`config.mk`:
```
export PLATFORM = ihp-sg13g2
export DESIGN_NAME = mem_arbiter
export DESIGN_NICKNAME = d
export VERILOG_FILES = /design/src/rtl/mem_arbiter.sv
export SDC_FILE = /design/constraint.sdc
export NUM_CORES = 1
export LEC_CHECK = 0
export BUFFER_PORTS_ARGS = -buffer_cell sg13g2_buf_2
export CAP_MARGIN = 20
export CORE_UTILIZATION = 51
export CTS_CLUSTER_DIAMETER = 100
export CTS_CLUSTER_SIZE = 5
export DETAILED_ROUTE_END_ITERATION = 6
export GPL_ROUTABILITY_DRIVEN = 1
export MAX_ROUTING_LAYER = Metal4
export PLACE_DENSITY = 0.9
export SLEW_MARGIN = 0
export SYNTH_ARGS = -nofsm -noshare
export SYNTH_HDL_FRONTEND = slang
export SYNTH_SLANG_ARGS = --single-unit
export TNS_END_PERCENT = 5
```
`constraint.sdc`:
```
create_clock -name CLK -period 1.4 [get_ports CLK]
set_input_delay 0.07 -clock CLK [delete_from_list [all_inputs] [get_ports CLK]]
set_output_delay 0.07 -clock CLK [all_outputs]
set_load 0.005 [all_outputs]
```
`src/rtl/mem_arbiter.sv`:
```
// Memory-side arbiter: serves i-cache reads and d-cache reads/writes on one single-port RAM.
// Optional watchdog enabled by defining MEM_TIMEOUT_EN.
module mem_arbiter #(
  parameter int WORD_W  = 32,
  parameter int TIMEOUT = 64
) (
  input  logic              CLK,
  input  logic              RST,
  input  logic              iREN,
  input  logic [WORD_W-1:0] iaddr,
  input  logic              dREN,
  input  logic              dWEN,
  input  logic [WORD_W-1:0] daddr,
  input  logic [WORD_W-1:0] dstore,
  output logic              iwait,
  output logic              dwait,
  output logic [WORD_W-1:0] iload,
  output logic [WORD_W-1:0] dload,
  output logic              ramREN,
  output logic              ramWEN,
  output logic [WORD_W-1:0] ramaddr,
  output logic [WORD_W-1:0] ramstore,
  input  logic [WORD_W-1:0] ramload,
  input  logic              ramready,
  output logic              memerr
);

  typedef enum logic [2:0] {IDLE, I_ACC, D_ACC, I_DONE, D_DONE} state_t;

  localparam logic [WORD_W-1:0] BAD_WORD = WORD_W'(64'hBAD1BAD1_BAD1BAD1);

  state_t              r_state, w_state_nxt;
  logic                r_last_d, w_last_d_nxt;
  logic                r_iwait, w_iwait_nxt;
  logic                r_dwait, w_dwait_nxt;
  logic [WORD_W-1:0]   r_iload, w_iload_nxt;
  logic [WORD_W-1:0]   r_dload, w_dload_nxt;
  logic                r_ramREN, w_ramREN_nxt;
  logic                r_ramWEN, w_ramWEN_nxt;
  logic [WORD_W-1:0]   r_ramaddr, w_ramaddr_nxt;
  logic [WORD_W-1:0]   r_ramstore, w_ramstore_nxt;
  logic                w_dpend;
  logic                w_grant_i;
  logic                w_timeout;

  assign w_dpend   = dREN | dWEN;
  // With both sides pending, the side that was not served last wins.
  assign w_grant_i = iREN & (~w_dpend | r_last_d);

`ifdef MEM_TIMEOUT_EN
  localparam int CNT_W = $clog2(TIMEOUT + 1);

  logic [CNT_W-1:0] r_cnt;
  logic             r_memerr;

  assign w_timeout = ((r_state == I_ACC) || (r_state == D_ACC)) && !ramready &&
                     (r_cnt == CNT_W'(TIMEOUT - 1));

  // Counter is held at zero in IDLE, so every access starts counting from zero.
  always_ff @(posedge CLK) begin
    if (RST) begin
      r_cnt    <= '0;
      r_memerr <= 1'b0;
    end else begin
      if (r_state == IDLE)
        r_cnt <= '0;
      else if (((r_state == I_ACC) || (r_state == D_ACC)) && !ramready)
        r_cnt <= r_cnt + CNT_W'(1);
      if (w_timeout)
        r_memerr <= 1'b1;
    end
  end

  assign memerr = r_memerr;
`else
  assign w_timeout = 1'b0;
  // Watchdog absent: flag can never be raised (TIMEOUT is always non-negative).
  assign memerr    = (TIMEOUT < 0);
`endif

  always_comb begin
    w_state_nxt    = r_state;
    w_last_d_nxt   = r_last_d;
    w_iwait_nxt    = 1'b1;
    w_dwait_nxt    = 1'b1;
    w_iload_nxt    = r_iload;
    w_dload_nxt    = r_dload;
    w_ramREN_nxt   = r_ramREN;
    w_ramWEN_nxt   = r_ramWEN;
    w_ramaddr_nxt  = r_ramaddr;
    w_ramstore_nxt = r_ramstore;
    case (r_state)
      IDLE: begin
        w_ramREN_nxt = 1'b0;
        w_ramWEN_nxt = 1'b0;
        if (w_grant_i) begin
          w_state_nxt   = I_ACC;
          w_last_d_nxt  = 1'b0;
          w_ramREN_nxt  = 1'b1;
          w_ramaddr_nxt = iaddr;
        end else if (w_dpend) begin
          // Request is latched at grant so a dropped request still completes.
          w_state_nxt   = D_ACC;
          w_last_d_nxt  = 1'b1;
          w_ramaddr_nxt = daddr;
          w_ramWEN_nxt  = dWEN;
          w_ramREN_nxt  = ~dWEN;
          if (dWEN)
            w_ramstore_nxt = dstore;
        end
      end
      I_ACC: begin
        if (ramready || w_timeout) begin
          w_state_nxt  = I_DONE;
          w_iwait_nxt  = 1'b0;
          w_ramREN_nxt = 1'b0;
          w_ramWEN_nxt = 1'b0;
          w_iload_nxt  = ramready ? ramload : BAD_WORD;
        end
      end
      D_ACC: begin
        if (ramready || w_timeout) begin
          w_state_nxt  = D_DONE;
          w_dwait_nxt  = 1'b0;
          w_ramREN_nxt = 1'b0;
          w_ramWEN_nxt = 1'b0;
          if (!r_ramWEN)
            w_dload_nxt = ramready ? ramload : BAD_WORD;
        end
      end
      I_DONE, D_DONE: begin
        w_state_nxt  = IDLE;
        w_ramREN_nxt = 1'b0;
        w_ramWEN_nxt = 1'b0;
      end
      default: begin
        w_state_nxt  = IDLE;
        w_ramREN_nxt = 1'b0;
        w_ramWEN_nxt = 1'b0;
      end
    endcase
  end

  always_ff @(posedge CLK) begin
    if (RST) begin
      r_state    <= IDLE;
      r_last_d   <= 1'b0;
      r_iwait    <= 1'b1;
      r_dwait    <= 1'b1;
      r_iload    <= '0;
      r_dload    <= '0;
      r_ramREN   <= 1'b0;
      r_ramWEN   <= 1'b0;
      r_ramaddr  <= '0;
      r_ramstore <= '0;
    end else begin
      r_state    <= w_state_nxt;
      r_last_d   <= w_last_d_nxt;
      r_iwait    <= w_iwait_nxt;
      r_dwait    <= w_dwait_nxt;
      r_iload    <= w_iload_nxt;
      r_dload    <= w_dload_nxt;
      r_ramREN   <= w_ramREN_nxt;
      r_ramWEN   <= w_ramWEN_nxt;
      r_ramaddr  <= w_ramaddr_nxt;
      r_ramstore <= w_ramstore_nxt;
    end
  end

  assign iwait    = r_iwait;
  assign dwait    = r_dwait;
  assign iload    = r_iload;
  assign dload    = r_dload;
  assign ramREN   = r_ramREN;
  assign ramWEN   = r_ramWEN;
  assign ramaddr  = r_ramaddr;
  assign ramstore = r_ramstore;

endmodule
```
==> reports/summary.txt, run 1 <==
# diodes: 0
Post-CTS setup repair buffer count: 0
Clock Skews: 0.01477 ns
Core area: 23,300 um2
Pins over their fanout limit: 1
DRC violations left: 0
Compound-gate portion of the synthesized area: 0.1273
Status: complete, but fails checks
Setup violators final: 0
Crit path buf inv count: 1
VDD IR max: 7.477 mV
Fin Hold WS: 0.01541 ns
Via-per-instance ratio: 5.525
Max-cap violations: 0
Req. time, crit path: 1.63 ns
Global Route Usage Sum: 0.1790
Antenna violation net count after detailed routing: 0
Post-synthesis mux area share: 0
Clock Path Buffers: 3
Nets@finish: 1,362
Number of global-route vias before repair: 6,942
PD cells: 683.2 nW/um2
DIE AREA: 36,000 um2
Die Span Y: 189.7 um
Tap Count: 0
Simple-gate area share of the yosys netlist: 0.2370
# IOs: 267
Area grow syn2layout: 51.24%
Crit Path Category: flip-flop to flip-flop
Slowest-stage cell, CP: and3_1
First-pass GRT wire length: 52.31 mm
Static Leak: 0.4780 uW
R2R setup slack: 0.09 ns
Clock latency on the worst-skew pair: 0.38 ns
Ratio of cells with drive above 1 in the final layout: 0.3468
Gr ovfl total: 0
Commonest non-fill, non-tap cell in the layout: buf_2
Worst-Margin Slew: 0.2943 ns
Filler cells: 870
Syn. warnings: 1
Post-synthesis xor/xnor area fraction: 0.001189
Total clock sinks: 136
# hold bufs at CTS: 100
Final TNS setup: 0 ns
Worst-path clk slew: 0.03 ns
Avg Cell Area, Syn: 18.67 um2
Post-synthesis sequential area ratio: 0.5455
Crit-path cells: nor3_2 > and3_1 > buf_2 > nand2_1 > a21oi_1
Routed via count: 6,818
Top_reg_cell synth: dfrbpq_1
Area of the multi-input gates: 4463 um2
Initial antenna violation count: 0
Critical path's largest stage delay: 0.33 ns
Slew headroom: 0.8826
Crit-path leading delay family: simple AND/OR/NAND/NOR gates
Critical path endpoint category: flip-flop
CTS Root Cell: buf_8
Largest family of logic cells by synthesized area: simple AND/OR/NAND/NOR gates
Final Critical Period: 1.312 ns
Row cnt: 40
CTS Buf Count: 49
Failing checks: fanout limit
First-pass iteration count of the detailed router: 4
Routed length per placed instance: 28.54 um
Worst setup SP type: flip-flop
CTS resizes: 0
Yosys cell types: 33
Mapped Area: 12,210 um2
Buffers on Ports: 265
Pins Over Slew Limit: 0
H-tree levels: 5
Worst Path Arrival: 1.55 ns
Fmax: 0.7620 GHz
Post-synthesis register bit count: 136
CTS tree: done
Post-route core utilization: 0.7928
Register area: 6662 um2
Final period util: 0.9374
Commonest non-fill, non-tap cells in the layout: buf_2 (274), dfrbpq_1 (136), tiehi (136)
Class of the worst hold path: primary input to flip-flop
GPL Wtd Cong: 0.7382
DPL Wire Length: 23.45 mm
Die X: 189.7 um
Initial core utilization: 0.5242
CP max FO: 8
DRT Wirelength: 35.22 mm
Iter 0 DRT Violations: 559
Largest net degree at the start of global routing: 17
Post-Syn Instances: 654
Count of final hold-check violations: 0
RSZ-0062 raised after global routing: no
==> worst reg2reg max path, stage by stage, from the launching register on <==
cell      delay (ns)
dfrbpq_1        0.23
nor3_2          0.20
and3_1          0.33
buf_2           0.23
nand2_1         0.10
a21oi_1         0.09
==> synth_stat cells (2+ instances only) <==
cell type	instances	area, um2
nand2b_1	35	317.5
and2_1	32	290.3
nand3_1	2	18.14
o21ai_1	2	18.14
inv_1	2	10.89
a21oi_1	69	626.0
buf_1	19	137.9
dfrbpq_1	136	6662
a221oi_1	32	464.5
nor3_2	32	522.5
buf_8	21	495.3
buf_2	14	127.0
buf_4	2	29.03
buf_16	6	272.2
a21oi_2	30	435.5
nor3_1	4	36.29
nand2_1	133	965.3
nand2_2	29	315.7
and3_1	2	25.40
nor2_1	39	283.0
==> per-stage QoR <==
step | instances | total power (uW) | area, um2 | worst slack [ns]
floorplan | 789 | 7084 | 13190 | 0.4131
global placement | 1075 | 7483 | 15260 | 0.2052
detailed placement | 1075 | 7543 | 15260 | 0.1595
CTS | 1232 | 12560 | 18440 | 0.1405
global route | 1234 | 13040 | 18470 | 0.006084
finish | 1234 | 12620 | 18470 | 0.08762
==> metal layers <==
layer   vias to the layer above  track usage  wire length, um
Metal5                        -            -                0
Metal3                      290       0.1661            12870
Metal4                        0      0.01239             2149
Metal2                     3192       0.3622            20200
Metal1                     3336            -                -
==> registers in the layout, indices dropped and copies added (netlist names) <==
register / cells
dload: 32
iload: 32
ramaddr: 32
ramstore: 32
r_state: 3
dwait: 1
iwait: 1
r_last_d: 1
ramREN: 1
ramWEN: 1
==> logic make-up (layout without fill, tap and decap cells) <==
kind of cell           count (synthesis)  in the layout
buffers and inverters                 64            509
AO/OA/AOI/OAI                        134            134
XOR/XNOR                               1              1
other                                  2            137
flip-flops                           136            136
AND/OR/NAND/NOR                      317            317
==> worst paths after layout <==
| check | start | endpoint | cells past startpoint |
|---|---|---|---|
| setup / recovery | r_state[2] | ramstore[1] | 5 |
| hold / removal | dWEN | ramREN | 4 |
| setup reg to reg | r_state[2] | ramstore[1] | 5 |
| hold reg to reg | iload[26] | iload[26] | 2 |
==> where the power goes <==
part | total (uW) | switching, uW | internal [uW]
registers | 5930 | 153 | 5780
clock network | 4860 | 1460 | 3400
logic | 1830 | 964 | 863
==> cell type report <==
type / instances / area share
sequential: 136 / 0.3607
timing repair buffer: 450 / 0.2594
inverter: 2 / 0.0005894
multi-input combinational: 452 / 0.2417
clock buffer: 49 / 0.08143
tie: 137 / 0.05383
clock inverter: 8 / 0.002358
(Power assumes the default switching activity.)
==> run 2, diff against run 1 <==
--- a/config.mk
+++ b/config.mk
@@ -5,15 +5,15 @@
 export SDC_FILE = /design/constraint.sdc
 export NUM_CORES = 1
 export LEC_CHECK = 0
-export BUFFER_PORTS_ARGS = -buffer_cell sg13g2_buf_2
+export BUFFER_PORTS_ARGS = -buffer_cell sg13g2_buf_4
 export CAP_MARGIN = 20
-export CORE_UTILIZATION = 51
+export CORE_UTILIZATION = 46
 export CTS_CLUSTER_DIAMETER = 100
 export CTS_CLUSTER_SIZE = 5
 export DETAILED_ROUTE_END_ITERATION = 6
 export GPL_ROUTABILITY_DRIVEN = 1
 export MAX_ROUTING_LAYER = Metal4
-export PLACE_DENSITY = 0.9
+export PLACE_DENSITY = 0.86
 export SLEW_MARGIN = 0
 export SYNTH_ARGS = -nofsm -noshare
 export SYNTH_HDL_FRONTEND = slang
==> constraint.sdc (replaced) <==
create_clock -name CLK -period 1.2 [get_ports CLK]
set_input_delay 0.06 -clock CLK [delete_from_list [all_inputs] [get_ports CLK]]
set_output_delay 0.06 -clock CLK [all_outputs]
set_load 0.005 [all_outputs]
==> reports/summary.txt, run 2 (same netlist as run 1, synthesis figures left out) <==
Clock Skews: 0.007533 ns (was 0.01477 ns)
Placed cell count: 1,088 (was 1,075)
Worst reg2reg path endpoint: dload[29] (was ramstore[1])
CP most frequent cell: buf_2
Max-cap violations: 0 (unchanged)
Initial core utilization: 0.4741 (was 0.5242)
Final Critical Period: 1.165 ns (was 1.312 ns)
Row cnt: 42 (was 40)
CTS tree: done (unchanged)
Post-route cell area: 20,080 um2 (was 18,470 um2)
Crit path buf inv count: 3 (was 1)
Class of the worst hold path: primary input to flip-flop (unchanged)
Routed length per placed instance: 29.19 um (was 28.54 um)
First-pass GRT wire length: 54.32 mm (was 52.31 mm)
DRT Metal2 WL: 20.72 mm (was 20.20 mm)
Antenna violation net count after detailed routing: 0 (unchanged)
Number of global-route vias before repair: 7,071 (was 6,942)
Placed Area: 16,810 um2 (was 15,260 um2)
Routed via count: 6,949 (was 6,818)
Initial antenna violation count: 0 (unchanged)
H-tree levels: 5 (unchanged)
Setup violators final: 0 (unchanged)
WL Metal4: 2.342 mm (was 2.149 mm)
DIE AREA: 39,180 um2 (was 36,000 um2)
Buffers on Ports: 265 (unchanged)
Worst Path Arrival: 1.41 ns (was 1.55 ns)
Worst setup startpoint: r_state[2] (unchanged)
Metal3 Routed Length: 13.40 mm (was 12.87 mm)
Worst Reg-to-Reg Cells: 6 (was 5)
Reg2Reg Launch Point: r_state[2] (unchanged)
DRT Wirelength: 36.46 mm (was 35.22 mm)
Worst setup SP type: flip-flop (unchanged)
Metal3 usage: 0.1584 (was 0.1661)
Grt Metal2 use: 0.3464 (was 0.3622)
Clock Path Buffers: 3 (unchanged)
Fmax: 0.8586 GHz (was 0.7620 GHz)
Req. time, crit path: 1.44 ns (was 1.63 ns)
Gr ovfl total: 0 (unchanged)
First-pass iteration count of the detailed router: 5 (was 4)
Critical path depth: 6 (was 5)
Core area: 25,760 um2 (was 23,300 um2)
Static Leak: 0.5729 uW (was 0.4780 uW)
RSZ-0062 raised after global routing: yes (was no)
Ratio of cells with drive above 1 in the final layout: 0.3619 (was 0.3468)
GR Util Metal4: 0.01244 (was 0.01239)
Tap Count: 0 (unchanged)
CTS Root Cell: buf_8 (unchanged)
Worst-path clk slew: 0.03 ns (about the same)
Final period util: 0.9706 (was 0.9374)
# diodes: 0 (unchanged)
# IOs: 267 (unchanged)
Slew headroom: 0.8755 (was 0.8826)
Iter 0 DRT Violations: 616 (was 559)
Grt peak-use layer: Metal2 (unchanged)
Worst-Margin Slew: 0.3121 ns (was 0.2943 ns)
Area grow syn2layout: 64.43% (was 51.24%)
DPL Wire Length: 24.35 mm (was 23.45 mm)
Die X: 197.9 um (was 189.7 um)
Crit-path leading delay family: buffers and inverters (was simple AND/OR/NAND/NOR gates)
Post-route core utilization: 0.7797 (was 0.7928)
Non-Filler Instances: 1,249 (was 1,234)
CP max FO: 8 (unchanged)
VDD IR max: 13.50 mV (was 7.477 mV)
DRC violations left: 0 (unchanged)
Pins over their fanout limit: 1 (unchanged)
Pins Over Slew Limit: 0 (unchanged)
CTS Buf Count: 49 (unchanged)
Count of final hold-check violations: 0 (unchanged)
Clock latency on the worst-skew pair: 0.37 ns (was 0.38 ns)
Commonest non-fill, non-tap cell in the layout: buf_4 (was buf_2)
Failing checks: fanout limit (unchanged)
Global Route Usage Sum: 0.1712 (was 0.1790)
Nets@finish: 1,377 (was 1,362)
PD cells: 752.9 nW/um2 (was 683.2 nW/um2)
Critical path's largest stage delay: 0.24 ns (was 0.33 ns)
Die Span Y: 197.9 um (was 189.7 um)
R2R setup slack: 0.04 ns (was 0.09 ns)
GPL Wtd Cong: 0.7086 (was 0.7382)
Crit Path Category: flip-flop to flip-flop (unchanged)
Status: complete, but fails checks (unchanged)
Largest net degree at the start of global routing: 17 (unchanged)
Via-per-instance ratio: 5.564 (was 5.525)
Total clock sinks: 136 (unchanged)
Slowest-stage cell, CP: nor4_2 (was and3_1)
Crit-path cells: buf_2 > nor4_2 > buf_2 > buf_4 > nand2b_1 > a21oi_1 (was nor3_2 > and3_1 > buf_2 > nand2_1 > a21oi_1)
Worst setup path end: dload[29] (was ramstore[1])
Commonest non-fill, non-tap cells in the layout: buf_4 (276), tiehi (136), dfrbpq_1 (135) (was buf_2 (274), dfrbpq_1 (136), tiehi (136))
Critical path endpoint category: flip-flop (unchanged)
==> run 2: changes by cell type in the layout (fill, tap and decap cells not counted), sizes merged <==
cell / delta
buf: +16
dlygate4sd3: -1
==> run 2: how the worst min path moves through the flow <==
stage / startpoint / endpoint / slack, ns / cells after the start
6_report: iaddr[2] / ramaddr[2] / 0.03 / 4
3_5_place_dp: dstore[2] / ramstore[2] / 0.23 / 3
5_1_grt: iaddr[3] / ramaddr[3] / 0.002 / 4
4_1_cts: iaddr[20] / ramaddr[20] / 0.0008 / 4
2_1_floorplan: dstore[10] / ramstore[10] / 0.16 / 2
3_3_place_gp: dstore[5] / ramstore[5] / 0.22 / 3
==> run 2: final cells by class <==
| cell class | instances | area [um2] |
|---|---|---|
| fillers | 958 | 5675 |
| multi-input cells | 452 | 4463 |
| inverters | 2 | 10.89 |
| clock inverters | 8 | 43.55 |
| flip-flops and latches | 136 | 6664 |
| repair buffers | 465 | 6401 |
| clock buffers | 49 | 1504 |
| tie cells | 137 | 994.3 |
==> run 2: through the flow <==
step                total power [uW]  setup TNS (ns)  hold slack, ns  setup WS (ns)
floorplan                       8265               0          0.1592         0.2131
global placement                9061               0          0.2240        0.07426
detailed placement              9127               0          0.2261        0.03626
CTS                            14980               0       0.0008081        0.01542
global route                   15580         -0.2833        0.001542       -0.03331
finish                         15120               0         0.02680        0.03531
==> run 2: metal layers <==
metal	vias to the layer above	share of wire
Metal1	3363	-
Metal2	3260	0.57
Metal3	326	0.37
Metal4	0	0.064
Metal5	-	0
==> run 2: timing repair <==
action | in CTS | in global routing
gates resized for setup | 0 | 15
setup buffers | 0 | 3
hold buffers | 100 | 1
endpoints found under the setup margin | 0 | 86
endpoints found under the hold margin | 131 | 1
==> run 2: tightest hold or removal path, cell delays in order <==
cell	delay (ns)
buf_4	0.06
and2_1	0.07
a221oi_1	0.11
nor3_2	0.05
==> run 2: report_power, final <==
group,internal (uW),total [uW],switching (uW)
Combinational,1330,2490,1160
Clock,3970,5680,1720
Sequential,6750,6940,199
Total,12000,15100,3070
==> run 3, diff against run 2 <==
--- a/config.mk
+++ b/config.mk
@@ -5,6 +5,7 @@
 export SDC_FILE = /design/constraint.sdc
 export NUM_CORES = 1
 export LEC_CHECK = 0
+export ABC_CLOCK_PERIOD_IN_PS = 1200
 export BUFFER_PORTS_ARGS = -buffer_cell sg13g2_buf_4
 export CAP_MARGIN = 20
 export CORE_UTILIZATION = 46
@@ -12,8 +13,10 @@
 export CTS_CLUSTER_SIZE = 5
 export DETAILED_ROUTE_END_ITERATION = 6
 export GPL_ROUTABILITY_DRIVEN = 1
+export GPL_TIMING_DRIVEN = 0
 export MAX_ROUTING_LAYER = Metal4
 export PLACE_DENSITY = 0.86
+export SETUP_SLACK_MARGIN = 0.2
 export SLEW_MARGIN = 0
 export SYNTH_ARGS = -nofsm -noshare
 export SYNTH_HDL_FRONTEND = slang
==> reports/summary.txt, run 3 (same netlist as run 1, synthesis figures left out) <==
Largest net degree at the start of global routing: 17 (unchanged)
Worst-Margin Slew: 0.3168 ns (was 0.3121 ns)
VDD IR max: 15.33 mV (was 13.50 mV)
Row cnt: 42 (unchanged)
Tap Count: 0 (unchanged)
Global Route Usage Sum: 0.1806 (was 0.1712)
Reg2Reg Launch Point: r_state[0] (was r_state[2])
Die Span Y: 197.9 um (unchanged)
Crit-path cells: buf_16 > nor3_2 > buf_2 > nor2b_2 > buf_8 > buf_16 > buf_16 > nor2_2 > nor3_2 (was buf_2 > nor4_2 > buf_2 > buf_4 > nand2b_1 > a21oi_1)
RSZ-0062 raised after global routing: yes (unchanged)
Slowest-stage cell, CP: dfrbpq_2 (was nor4_2)
Clock Path Buffers: 3 (unchanged)
Final period util: 1.007 (was 0.9706)
Number of global-route vias before repair: 7,226 (was 7,071)
DRC violations left: 0 (unchanged)
Routed length per placed instance: 32.04 um (was 29.19 um)
Clock latency on the worst-skew pair: 0.37 ns (about the same)
Initial antenna violation count: 0 (unchanged)
Critical path's largest stage delay: 0.19 ns (was 0.24 ns)
Hold Startpoint: iaddr[24] (was iaddr[2])
Nets@finish: 1,410 (was 1,377)
Core area: 25,760 um2 (unchanged)
Psw: 3409 uW (was 3073 uW)
Buffers on Ports: 263 (was 265)
CTS Buf Count: 49 (unchanged)
PD cells: 739.1 nW/um2 (was 752.9 nW/um2)
Req. time, crit path: 1.43 ns (was 1.44 ns)
Clock power frac: 0.349 (was 0.376)
Worst reg2reg path endpoint: ramaddr[28] (was dload[29])
Iter 0 DRT Violations: 484 (was 616)
DRT Wirelength: 41.07 mm (was 36.46 mm)
H-tree levels: 5 (unchanged)
First-pass iteration count of the detailed router: 5 (unchanged)
Worst-path clk slew: 0.03 ns (about the same)
Initial core utilization: 0.4741 (unchanged)
Sw Ratio: 0.2093 (was 0.2033)
Final WS setup: -0.008416 ns (was 0.03531 ns)
Clock Skews: 0.007578 ns (was 0.007533 ns)
Critical path endpoint category: flip-flop (unchanged)
Routed via count: 7,161 (was 6,949)
Failing checks: fanout limit, setup timing (was fanout limit)
DIE AREA: 39,180 um2 (unchanged)
Ratio of cells with drive above 1 in the final layout: 0.4399 (was 0.3619)
First-pass GRT wire length: 57.39 mm (was 54.32 mm)
Commonest non-fill, non-tap cells in the layout: buf_4 (272), tiehi (136), dfrbpq_1 (132) (was buf_4 (276), tiehi (136), dfrbpq_1 (135))
Crit Path Category: flip-flop to flip-flop (unchanged)
WHS Endpoint: ramaddr[24] (was ramaddr[2])
Gr ovfl total: 0 (unchanged)
Static Leak: 0.5246 uW (was 0.5729 uW)
Area grow syn2layout: 80.43% (was 64.43%)
Crit path buf inv count: 5 (was 3)
GPL Wtd Cong: 0.7086 (unchanged)
Class of the worst hold path: primary input to flip-flop (unchanged)
Worst Path Arrival: 1.44 ns (was 1.41 ns)
CP max FO: 8 (unchanged)
WL Metal4: 3.146 mm (was 2.342 mm)
R2R setup slack: -0.008 ns (was 0.04 ns)
Gate power share: 0.223 (was 0.165)
CP most frequent cell: buf_16 (was buf_2)
Internal power: 12,880 uW (was 12,050 uW)
Status: complete, but fails checks (unchanged)
Power Total: 16,290 uW (was 15,120 uW)
CTS Root Cell: buf_8 (unchanged)
Fmax: 0.8275 GHz (was 0.8586 GHz)
Worst Reg-to-Reg Cells: 9 (was 6)
Slew headroom: 0.8737 (was 0.8755)
Part of the power in registers: 0.428 (was 0.459)
Hold Crit Depth: 4 (unchanged)
Count of final hold-check violations: 0 (unchanged)
# diodes: 0 (unchanged)
Antenna violation net count after detailed routing: 0 (unchanged)
Commonest non-fill, non-tap cell in the layout: buf_4 (unchanged)
Pins Over Slew Limit: 0 (unchanged)
Filler cells: 749 (was 958)
Via-per-instance ratio: 5.586 (was 5.564)
Metal3 Routed Length: 15.13 mm (was 13.40 mm)
Dpl ws: -0.3387 ns (was 0.03626 ns)
Total clock sinks: 136 (unchanged)
Die X: 197.9 um (unchanged)
Max-cap violations: 0 (unchanged)
Worst setup SP type: flip-flop (unchanged)
Setup violators final: 3 (was 0)
DPL Wire Length: 25.78 mm (was 24.35 mm)
Final Critical Period: 1.208 ns (was 1.165 ns)
Crit-path leading delay family: buffers and inverters (unchanged)
# IOs: 267 (unchanged)
Pins over their fanout limit: 1 (unchanged)
DRT Metal2 WL: 22.80 mm (was 20.72 mm)
CTS tree: done (unchanged)
## run 3: cell count changes in the layout (fill, tap and decap cells not counted), moves of 20 or more
| cell | delta |
|---|---|
| nand2_1 | -20 |
| nor2_1 | -29 |
| buf_8 | +22 |
| nor2_2 | +29 |
| nand2_2 | +20 |
| buf_16 | +27 |
## run 3: worst reg2reg max path: cells and delay by family (launching register included)
family,cells,stage delay (ns)
buf+inv,5,0.48
simple gates,4,0.40
flops,1,0.19
## run 3: timing repair
action | CTS | global route
endpoints found under the hold margin | 132 | 1
gates cloned | 0 | 0
resized for setup | 62 | 124
hold buffers | 107 | 1
pin swaps | 13 | 112
setup endpoints to repair | 128 | 130
setup buffers | 5 | 10
## run 3: per-layer routing
metal   GRT usage  vias to the layer above  share of wire
Metal5          -                        -              0
Metal4    0.01628                        0          0.077
Metal3     0.1702                      338           0.37
Metal2     0.3582                     3390           0.55
Metal1          -                     3433              -
## run 3: layout make-up
class / count / area [um2] / share of cell area
timing repair buffer: 436 / 6833 / 0.3101
buffer: 62 / 1225 / 0.05558
clock inverter: 8 / 43.55 / 0.001976
clock buffer: 49 / 1504 / 0.06826
sequential: 136 / 6670 / 0.3027
tie: 137 / 994.3 / 0.04512
multi-input combinational: 452 / 4756 / 0.2158
inverter: 2 / 10.89 / 0.0004940
## run 3: how the worst max path moves through the flow
stage / start / end / depth (start not counted) / slack (ns)
after floorplan: r_state[2] / ramstore[10] / 7 / 0.21
after global placement: r_state[2] / ramaddr[9] / 7 / 0.12
after detailed placement: r_state[0] / dload[1] / 9 / -0.34
after CTS: r_state[0] / dload[1] / 9 / 0.03
after global routing: r_state[0] / ramstore[31] / 9 / -0.07
final: r_state[0] / ramaddr[28] / 9 / -0.008
## run 3: through the flow
step                      area, um2  setup TNS (ns)  utilization  hold WS (ns)  instances
final                         22040        -0.01989       0.8555       0.02007       1282
after global routing          22040          -1.706       0.8555     0.0006274       1282
after CTS                     21090               0       0.8189      0.001084       1271
after detailed placement      17370          -15.62       0.6745        0.2282       1102
after global placement        17010               0       0.6604        0.2245       1052
after floorplan               13190               0            -        0.1592        789
## run 3: power groups by stage
stage	clock, uW	combinational [uW]	sequential, uW
finish	5680	3640	6960
global route	5940	3830	6990
CTS	5670	2930	6920
detailed placement	0	2510	6960
global placement	0	2380	6940
floorplan	0	1340	6930
